Note: the PDK is modified. The flow below ran on IHP SG13G2 with a modified .lib file, in which the cells' delays, pin capacitances and power were randomly rescaled. The results are therefore not those of the original IHP SG13G2. The other PDK files (.lef, .gds, wire RC) are unchanged.

`config.mk`:
```
export PLATFORM = ihp-sg13g2
export DESIGN_NAME = encoder_8to3
export DESIGN_NICKNAME = d
export VERILOG_FILES = /design/src/rtl/encoder_8to3.sv
export SDC_FILE = /design/constraint.sdc
export NUM_CORES = 1
export LEC_CHECK = 0
export ABC_AREA = 1
export BUFFER_PORTS_ARGS = -buffer_cell sg13g2_buf_4
export CAP_MARGIN = 20
export CORE_AREA = 25 25 88 91
export DETAILED_ROUTE_END_ITERATION = 12
export DIE_AREA = 0 0 113 116
export GPL_TIMING_DRIVEN = 0
export HOLD_SLACK_MARGIN = 0.03
export LIB_FILES = /design/modified/sg13g2_stdcell_typ_1p20V_25C.lib
export PLACE_DENSITY = 0.37
export SYNTH_ARGS = -nofsm -noshare
export SYNTH_HDL_FRONTEND = slang
export SYNTH_SLANG_ARGS = --single-unit
```
`constraint.sdc`:
```
create_clock -name clk -period 0.9 [get_ports clk]
set_input_delay 0.135 -clock clk [delete_from_list [all_inputs] [get_ports clk]]
set_output_delay 0.135 -clock clk [all_outputs]
set_load 0.05 [all_outputs]
```
`src/rtl/encoder_8to3.sv`:
```
// encoder_8to3: registered 8-to-3 priority encoder with enable.
// The highest-numbered set bit of I wins; V flags any request and M flags
// two or more requests. All outputs update one cycle after sampling E/I.
module encoder_8to3 (
    input  logic       clk,
    input  logic       rst,
    input  logic       E,
    input  logic [7:0] I,
    output logic [2:0] Y,
    output logic       V,
    output logic       M
);

    localparam int unsigned IN_W  = 8;
    localparam int unsigned IDX_W = 3;

    logic [IDX_W-1:0] idx_c;
    logic             any_c;
    logic             multi_c;

    logic [IDX_W-1:0] y_d, y_q;
    logic             v_d, v_q;
    logic             m_d, m_q;

    // Priority index: later (higher) set bits overwrite earlier ones.
    always_comb begin
        idx_c = '0;
        for (int n = 0; n < int'(IN_W); n++) begin
            if (I[n]) begin
                idx_c = IDX_W'(n);
            end
        end
    end

    // Request flags: clearing the lowest set bit leaves something only if
    // at least two bits were set.
    always_comb begin
        any_c   = |I;
        multi_c = |(I & (I - IN_W'(1)));
    end

    // Next-state values; a disabled encoder reports no request at index 0.
    always_comb begin
        y_d = '0;
        v_d = 1'b0;
        m_d = 1'b0;
        if (E) begin
            y_d = idx_c;
            v_d = any_c;
            m_d = multi_c;
        end
    end

    // Output registers, cleared asynchronously by reset.
    always_ff @(posedge clk or posedge rst) begin
        if (rst) begin
            y_q <= '0;
            v_q <= 1'b0;
            m_q <= 1'b0;
        end else begin
            y_q <= y_d;
            v_q <= v_d;
            m_q <= m_d;
        end
    end

    assign Y = y_q;
    assign V = v_q;
    assign M = m_q;

endmodule

```
`ihp-sg13g2_excerpts/config.mk`:
```
# From ihp-sg13g2/config.mk (excerpt)
# The design's config.mk overrides what is set with ?=.
export DONT_USE_CELLS += \
sg13g2_lgcp_1 \
sg13g2_sighold \
sg13g2_slgcp_1 \
sg13g2_dfrbp_2
export MIN_ROUTING_LAYER    ?= Metal2
export MAX_ROUTING_LAYER    ?= Metal5
```
`ihp-sg13g2_excerpts/tech.lef`:
```
# From ihp-sg13g2/lef/sg13g2_tech.lef (excerpt)
LAYER Metal1
  TYPE ROUTING ;
  DIRECTION HORIZONTAL ;
  PITCH 0.42 ;
  WIDTH 0.16 ;
END Metal1
LAYER Metal2
  TYPE ROUTING ;
  DIRECTION VERTICAL ;
  PITCH 0.48 ;
  WIDTH 0.20 ;
END Metal2
LAYER Metal3
  TYPE ROUTING ;
  DIRECTION HORIZONTAL ;
  PITCH 0.42 ;
  WIDTH 0.20 ;
END Metal3
LAYER Metal4
  TYPE ROUTING ;
  DIRECTION VERTICAL ;
  PITCH 0.48 ;
  WIDTH 0.20 ;
END Metal4
LAYER Metal5
  TYPE ROUTING ;
  DIRECTION HORIZONTAL ;
  PITCH 0.42 ;
  WIDTH 0.20 ;
END Metal5
# From ihp-sg13g2/lef/sg13g2_stdcell.lef (excerpt)
SITE CoreSite
  CLASS CORE ;
  SIZE 0.48 BY 3.78 ;
END CoreSite
```
`ihp-sg13g2_excerpts/setRC.tcl`:
```
# From ihp-sg13g2/setRC.tcl (excerpt)
# Resistance in kohm and capacitance in pF, per um of wire. Final timing uses extracted values instead.
set_layer_rc -layer Metal2 -resistance 2.53519E-03 -capacitance 1.69121E-04
set_layer_rc -layer Metal3 -resistance 1.54329E-03 -capacitance 1.82832E-04
set_layer_rc -layer Metal4 -resistance 6.31424E-04 -capacitance 1.66454E-04
set_layer_rc -layer Metal5 -resistance 6.84051E-04 -capacitance 8.57431E-05
set_wire_rc -signal -resistance 2.07259E-03 -capacitance 1.73072E-04
set_wire_rc -clock -resistance 2.48603E-03 -capacitance 1.44812E-04
```
`ihp-sg13g2_excerpts/modified/cells.lib`:
```
/* modified .lib: these are not the original PDK's values */
/* Excerpt of the modified library that the flow read. Cells: for some kinds of gate, the type with
   the most instances after synthesis. It also covers part of the worst setup path after synthesis.
   Delay tables are given for some arcs of that path, cut to the rows and columns near its slews and
   loads. Where several tables fit an arc's edges, the slowest sets its delay; tables that set no
   delay on this path are left out. The other tables are samples, cut to their first index points.
   Other cells, attributes and tables are omitted. */
/* /design/modified/sg13g2_stdcell_typ_1p20V_25C.lib (modified) */
library (sg13g2_stdcell_typ_1p20V_25C) {
  delay_model : table_lookup;
  capacitive_load_unit (1,pf);
  leakage_power_unit : "1pW";
  time_unit : "1ns";
  voltage_unit : "1V";
  nom_voltage : 1.2;
  power_lut_template (POWER_7x7ds1) {
    variable_1 : input_transition_time;
    variable_2 : total_output_net_capacitance;
  }
  lu_table_template (TIMING_DELAY_7x7ds1) {
    variable_1 : input_net_transition;
    variable_2 : total_output_net_capacitance;
  }
  power_lut_template (passive_POWER_7x1ds1) {
    variable_1 : input_transition_time;
  }
  cell (sg13g2_a21o_1) {
    area : 12.7008;
    pin (X) {
      direction : "output";
      function : "((A1*A2)+B1)";
      timing () {
        related_pin : "A1";
        timing_sense : positive_unate;
        timing_type : combinational;
        when : "!B1";
        cell_rise (TIMING_DELAY_7x7ds1) {
          index_1 ("0.0186, 0.0966, 0.174");
          index_2 ("0.001, 0.0234");
          values ( \
            "0.0807687, 0.15146", \
            "0.116643, 0.187459", \
            "0.142067, 0.214006" \
          );
        }
      }
    }
    pin (A1) {
      direction : "input";
      capacitance : 0.00309804;
    }
    pin (A2) {
      direction : "input";
      capacitance : 0.00320037;
    }
    pin (B1) {
      direction : "input";
      capacitance : 0.00300006;
    }
  }
  cell (sg13g2_a21oi_1) {
    area : 9.072;
    cell_leakage_power : 77.8444;
    pin (Y) {
      direction : "output";
      function : "!((A1*A2)+B1)";
    }
    pin (A1) {
      direction : "input";
      capacitance : 0.00343587;
    }
    pin (A2) {
      direction : "input";
      capacitance : 0.00347642;
    }
    pin (B1) {
      direction : "input";
      capacitance : 0.00328125;
    }
  }
  cell (sg13g2_dfrbpq_1) {
    area : 48.9888;
    cell_leakage_power : 239.943;
    pin (Q) {
      direction : "output";
      function : "IQ";
      timing () {
        related_pin : "CLK";
        timing_sense : non_unate;
        timing_type : rising_edge;
        cell_rise (TIMING_DELAY_7x7ds1) {
          index_1 ("0.0186, 0.0966, 0.174");
          index_2 ("0.001, 0.0234, 0.039");
          values ( \
            "0.181322, 0.257005, 0.307252", \
            "0.224904, 0.301254, 0.351635", \
            "0.25468, 0.33089, 0.381258" \
          );
        }
      }
    }
    pin (CLK) {
      direction : "input";
      capacitance : 0.0034621;
      internal_power () {
        rise_power (passive_POWER_7x1ds1) {
          index_1 ("0.0186, 0.0966");
          values ( \
            "0.0144713, 0.0139653" \
          );
        }
      }
    }
    pin (D) {
      direction : "input";
      capacitance : 0.00177452;
    }
    pin (RESET_B) {
      direction : "input";
      capacitance : 0.00635832;
    }
    ff (IQ,IQN) {
      clear : "RESET_B'";
      clocked_on : "CLK";
      next_state : "D";
    }
  }
  cell (sg13g2_inv_1) {
    area : 5.4432;
    cell_leakage_power : 40.322;
    pin (Y) {
      direction : "output";
      function : "!(A)";
      internal_power () {
        related_pin : "A";
        rise_power (POWER_7x7ds1) {
          index_1 ("0.0186, 0.0966, 0.174");
          index_2 ("0.001, 0.0234");
          values ( \
            "0.00215609, 0.00277259", \
            "0.00215545, 0.00242941", \
            "0.00241599, 0.00235031" \
          );
        }
      }
    }
    pin (A) {
      direction : "input";
      capacitance : 0.00326889;
    }
  }
  cell (sg13g2_inv_2) {
    area : 7.2576;
    pin (Y) {
      direction : "output";
      function : "!(A)";
      timing () {
        related_pin : "A";
        timing_sense : negative_unate;
        timing_type : combinational;
        cell_rise (TIMING_DELAY_7x7ds1) {
          index_1 ("0.0186, 0.0966, 0.174");
          index_2 ("0.001, 0.0468");
          values ( \
            "0.0248557, 0.11718", \
            "0.0467923, 0.176135", \
            "0.0574438, 0.222546" \
          );
        }
      }
    }
    pin (A) {
      direction : "input";
      capacitance : 0.00646936;
    }
  }
  cell (sg13g2_inv_4) {
    area : 10.8864;
    pin (Y) {
      direction : "output";
      function : "!(A)";
      timing () {
        related_pin : "A";
        timing_sense : negative_unate;
        timing_type : combinational;
        cell_rise (TIMING_DELAY_7x7ds1) {
          index_1 ("0.0186, 0.0966, 0.174");
          index_2 ("0.001, 0.0936, 0.156");
          values ( \
            "0.0232269, 0.117329, 0.177664", \
            "0.0431817, 0.176285, 0.238955", \
            "0.0527796, 0.222873, 0.293075" \
          );
        }
      }
    }
    pin (A) {
      direction : "input";
      capacitance : 0.0127921;
    }
  }
  cell (sg13g2_nand2_1) {
    area : 7.2576;
    cell_leakage_power : 45.4975;
    pin (Y) {
      direction : "output";
      function : "!(A*B)";
      internal_power () {
        related_pin : "B";
        rise_power (POWER_7x7ds1) {
          index_1 ("0.0186, 0.0966");
          index_2 ("0.001, 0.0234, 0.039");
          values ( \
            "0.00297313, 0.00319801, 0.00316039", \
            "0.00274062, 0.00299052, 0.00299844" \
          );
        }
      }
    }
    pin (A) {
      direction : "input";
      capacitance : 0.00288593;
    }
    pin (B) {
      direction : "input";
      capacitance : 0.00297812;
    }
  }
  cell (sg13g2_nand2_2) {
    area : 10.8864;
    pin (Y) {
      direction : "output";
      function : "!(A*B)";
      timing () {
        related_pin : "A";
        timing_sense : negative_unate;
        timing_type : combinational;
        cell_fall (TIMING_DELAY_7x7ds1) {
          index_1 ("0.0186, 0.0966");
          index_2 ("0.001, 0.0468");
          values ( \
            "0.0258159, 0.119493", \
            "0.0452577, 0.157993" \
          );
        }
      }
      timing () {
        related_pin : "B";
        timing_sense : negative_unate;
        timing_type : combinational;
        cell_fall (TIMING_DELAY_7x7ds1) {
          index_1 ("0.0186, 0.0966");
          index_2 ("0.001, 0.0468");
          values ( \
            "0.031192, 0.123862", \
            "0.0533406, 0.158242" \
          );
        }
      }
    }
    pin (A) {
      direction : "input";
      capacitance : 0.00559162;
    }
    pin (B) {
      direction : "input";
      capacitance : 0.00571313;
    }
  }
  cell (sg13g2_nor2_2) {
    area : 10.8864;
    cell_leakage_power : 142.64;
    pin (Y) {
      direction : "output";
      function : "!(A+B)";
      timing () {
        related_pin : "A";
        timing_sense : negative_unate;
        timing_type : combinational;
        cell_rise (TIMING_DELAY_7x7ds1) {
          index_1 ("0.0186, 0.0966, 0.174");
          index_2 ("0.001, 0.0234, 0.039");
          values ( \
            "0.0520009, 0.140188, 0.200059", \
            "0.0828011, 0.180705, 0.241627", \
            "0.0984593, 0.212164, 0.276639" \
          );
        }
      }
    }
    pin (A) {
      direction : "input";
      capacitance : 0.00638365;
    }
    pin (B) {
      direction : "input";
      capacitance : 0.00616475;
    }
  }
  cell (sg13g2_o21ai_1) {
    area : 9.072;
    cell_leakage_power : 69.652;
    pin (Y) {
      direction : "output";
      function : "!((A1+A2)*B1)";
      timing () {
        related_pin : "A1";
        timing_sense : negative_unate;
        timing_type : combinational;
        cell_rise (TIMING_DELAY_7x7ds1) {
          index_1 ("0.0186, 0.0966, 0.174");
          index_2 ("0.001, 0.0234, 0.039");
          values ( \
            "0.0581521, 0.194555, 0.287956", \
            "0.082953, 0.222748, 0.316395", \
            "0.0990791, 0.246876, 0.340865" \
          );
        }
      }
    }
    pin (A1) {
      direction : "input";
      capacitance : 0.0034727;
    }
    pin (A2) {
      direction : "input";
      capacitance : 0.00344082;
    }
    pin (B1) {
      direction : "input";
      capacitance : 0.00330592;
    }
  }
}
```
(results with the modified .lib)
## The excerpt's cells in the synthesized netlist

Instances and area:

| library cell | count | area (µm²) |
|---|---|---|
| nand2_1 | 14 | 101.6 |
| inv_1 | 7 | 38.1 |
| dfrbpq_1 | 5 | 244.9 |
| a21oi_1 | 3 | 27.2 |
| inv_2 | 3 | 21.8 |
| inv_4 | 2 | 21.8 |
| nand2_2 | 2 | 21.8 |
| nor2_2 | 2 | 21.8 |
| a21o_1 | 1 | 12.7 |
| o21ai_1 | 1 | 9.1 |
| types not in the excerpt (4) | 6 | 58.1 |
| total | 46 | 578.8 |

## Cell delays on the worst setup path before layout

OpenSTA, ideal clock, no wires.

| launch | value |
|---|---|
| kind | input to register |
| input arrival | 0.1350 ns |

Arcs:

| library cell | timing arc | transitions | input transition (ns) | fanout | load (pF) | cell delay (ns) | output arrival (ns) |
|---|---|---|---|---|---|---|---|
| inv_4 | A -> Y | fall -> rise | 0.0000 | 2 | 0.0090 | 0.0258 | 0.1608 |
| nand2_2 | B -> Y | rise -> fall | 0.0190 | 2 | 0.0096 | 0.0487 | 0.2095 |
| inv_2 | A -> Y | fall -> rise | 0.0378 | 2 | 0.0086 | 0.0471 | 0.2566 |
| nand2_2 | A -> Y | rise -> fall | 0.0396 | 2 | 0.0092 | 0.0488 | 0.3054 |
| inv_2 | A -> Y | fall -> rise | 0.0415 | 2 | 0.0064 | 0.0434 | 0.3488 |
| a21o_1 | A1 -> X | rise -> rise | 0.0345 | 1 | 0.0033 | 0.0954 | 0.4442 |
| inv_1 | A -> Y | rise -> fall | 0.0303 | 1 | 0.0018 | 0.0345 | 0.4787 |

| end of the path | value |
|---|---|
| data arrival time | 0.4787 ns |
| data required time | 0.7632 ns |
| path slack | 0.2845 ns |

(results with the modified .lib)
==> results.cfg <==
[job]
drv_cap = 0

[logic_synthesis]
syn_avg_cell_area_sq_um = 12.6
ys_seq_area_frac = 0.423
synth_seq_cells = 5
yosys_warnings = 1
synth_area_leaders = dfrbpq_1, nand2_1, inv_1, a21oi_1, nand2b_1
syn_area_sq_um = 579
yosys.area.top_type_share = 0.423
synth.largest_area_cell = dfrbpq_1
synth_cell_types = 14
synthCells = 46
synth_fp_nets = 57

[global_route]
grt_pass1_wl_mm = 1.91
grt-ovfl-total = 0
grt_usage = 0.0143
grt_start_max_net_pins = 6
grt_pass1_vias = 338
antenna_found_initial = 0

[sta]
slew_headroom = 0.913
hold_viol_final = 0
drv_fanout = 0
finalSetupViolCount = 0
fin_tns_setup_ns = 0
finalWorstPathRequiredPeriod_ns = 0.586
post-route-period-util = 0.651
max_freq_ghz = 1.71
slew_violations = 0
worst_slew_pin_slew_ns = 0.218
grt_setup_unrepaired = no

[die]
top_level_ports = 16
die_area_sq_um = 13100
core_sq_um = 4010
row_count = 17
die_x_microns = 113
die_h_microns = 116
start_util = 0.144
tap_cells = 0

[power_and_ir_drop]
pwr-share-seq = 0.632
power_switching_mw = 0.123
p_leak_nw = 110
clkPwrFrac = 0.191
p_comb_frac = 0.177
swShare = 0.190
powerDensity_nw_per_um2 = 777
internal_power_mw = 0.521
power_mw = 0.644
peakVddDrop_mv = 0.513

[critical_path]
cp_data_required_time_ns = 0.88
cp_max_fo = 2
path_cells = buf_4, inv_1, nand2b_1, nand2_1, nor2b_1, a21oi_1
cp_data_arrival_time_ns = 0.57
cp_num_buf_inv = 2
max_stage_delay_ns = 0.14
worst-setup-path-type = in -> reg
end_kind = register
critPathTopFamily = simple AND/OR/NAND/NOR gates
start_kind = primary input
cp_slowest_cell = nor2b_1

[placed_design]
hpwl_mm = 1.04
portBuffers = 15
gp_congestion = 0.502

[clock_tree]
cts_setup_buffers = 0
clock-sinks = 5
cts_tree = built
hold_buffers = 0
clkTransAtPathRegs_ns = 0.03
htree_levels = 1
cts-root-buf = buf_2
cts_buffer_depth = 2
post_cts_resized = 0
numCtsBuffers = 3

[detailed_routing]
metal3_length_microns = 658
routed_wl_mm = 1.22
drc = 0
drt-metal2-wl_microns = 559
wl_metal4_microns = 0
vias_per_cell = 4.71
firstDrtPassIters = 2
wl_per_cell_microns = 18.7
vias = 306
detail-route-antenna-nets = 0
drtIter0Drc = 7

[cells_and_area]
syn_to_final_growth_pct = 43.3
nNetsFinal = 77
drive_above_1_share = 0.431
num_antenna_cells = 0

[worst_hold_path]
whs_path_depth = 3
hp-start = I[7]
min_path_type = in -> reg
holdPathEnd = Y[0]$_DFF_PP0_

[status]
status = completed
## how the worst max path moves through the flow
stage,startpoint,endpoint,slack [ns],cells after the start
after CTS,I[0],M$_DFF_PP0_,0.32,6
after detailed placement,I[0],M$_DFF_PP0_,0.18,6
after floorplan,I[5],V$_DFF_PP0_,0.28,7
final,I[0],M$_DFF_PP0_,0.31,6
after global placement,I[5],V$_DFF_PP0_,0.18,8
after global routing,I[7],M$_DFF_PP0_,0.26,7
## cell usage in the layout, fill, tap and decap left out, drive strengths merged
| master | n |
|---|---|
| buf | 18 |
| nand2 | 16 |
| inv | 13 |
| dfrbpq | 5 |
| nand2b | 4 |
| a21oi | 3 |
| nor2 | 3 |
| nor2b | 1 |
| o21ai | 1 |
| a21o | 1 |
## layout make-up
class | instances | area, sq um
Timing Repair Buffer | 15 | 218
Fill cell | 298 | 3180
Multi-Input combinational cell | 29 | 252
Inverter | 12 | 81.6
Clock buffer | 3 | 27.2
Sequential cell | 5 | 245
Clock inverter | 1 | 5.44
## per-stage QoR
| step | setup slack [ns] | hold WS [ns] | std cells | instance area [sq um] | utilization |
|---|---|---|---|---|---|
| 6_report | 0.314 | 0.218 | 65 | 829 | 0.207 |
| 5_1_grt | 0.263 | 0.240 | 65 | 829 | 0.207 |
| 4_1_cts | 0.316 | 0.215 | 65 | 829 | 0.207 |
| 3_5_place_dp | 0.183 | 0.344 | 61 | 797 | 0.199 |
| 3_3_place_gp | 0.181 | 0.345 | 61 | 797 | 0.199 |
| 2_1_floorplan | 0.284 | 0.264 | 46 | 579 | - |
## worst min-delay path: cells and delay by family
kind	cells	cell delay, ns
AO/OA/AOI/OAI	1	0.06
buffers and inverters	2	0.10
## layer usage
metal,share of wire,GRT usage,up-vias
Metal1,-,-,173
Metal2,0.46,0.0302,133
Metal3,0.54,0.0272,0
Metal4,0,0,0
Metal5,0,0,-
## synthesized netlist by cell type
master / n
nand2b_2: 1
inv_1: 7
dfrbpq_1: 5
nand2b_1: 3
inv_2: 3
nor2_1: 1
o21ai_1: 1
a21oi_1: 3
inv_4: 2
nor2_2: 2
nand2_2: 2
nor2b_1: 1
nand2_1: 14
a21o_1: 1
## flip-flops by register name, indices dropped and copies added (netlist names)
| signal | flops |
|---|---|
| M | 1 |
| V | 1 |
| Y | 3 |
## power groups by stage
stage,sequential [mW],clock [mW],combinational [mW]
after floorplan,0.432,0,0.0442
after global placement,0.410,0,0.116
after detailed placement,0.410,0,0.115
after CTS,0.407,0.127,0.116
after global routing,0.407,0.140,0.126
final,0.407,0.123,0.114
## cell families (layout without fill, tap and decap cells)
kind of cell | after synthesis | in the layout | synth area share
DFF | 5 | 5 | 0.423
AOI/OAI and AO/OA | 5 | 5 | 0.0846
buffers and inverters | 12 | 31 | 0.141
and+or+nand+nor | 24 | 24 | 0.351
Power figures use the tool's default switching activity.
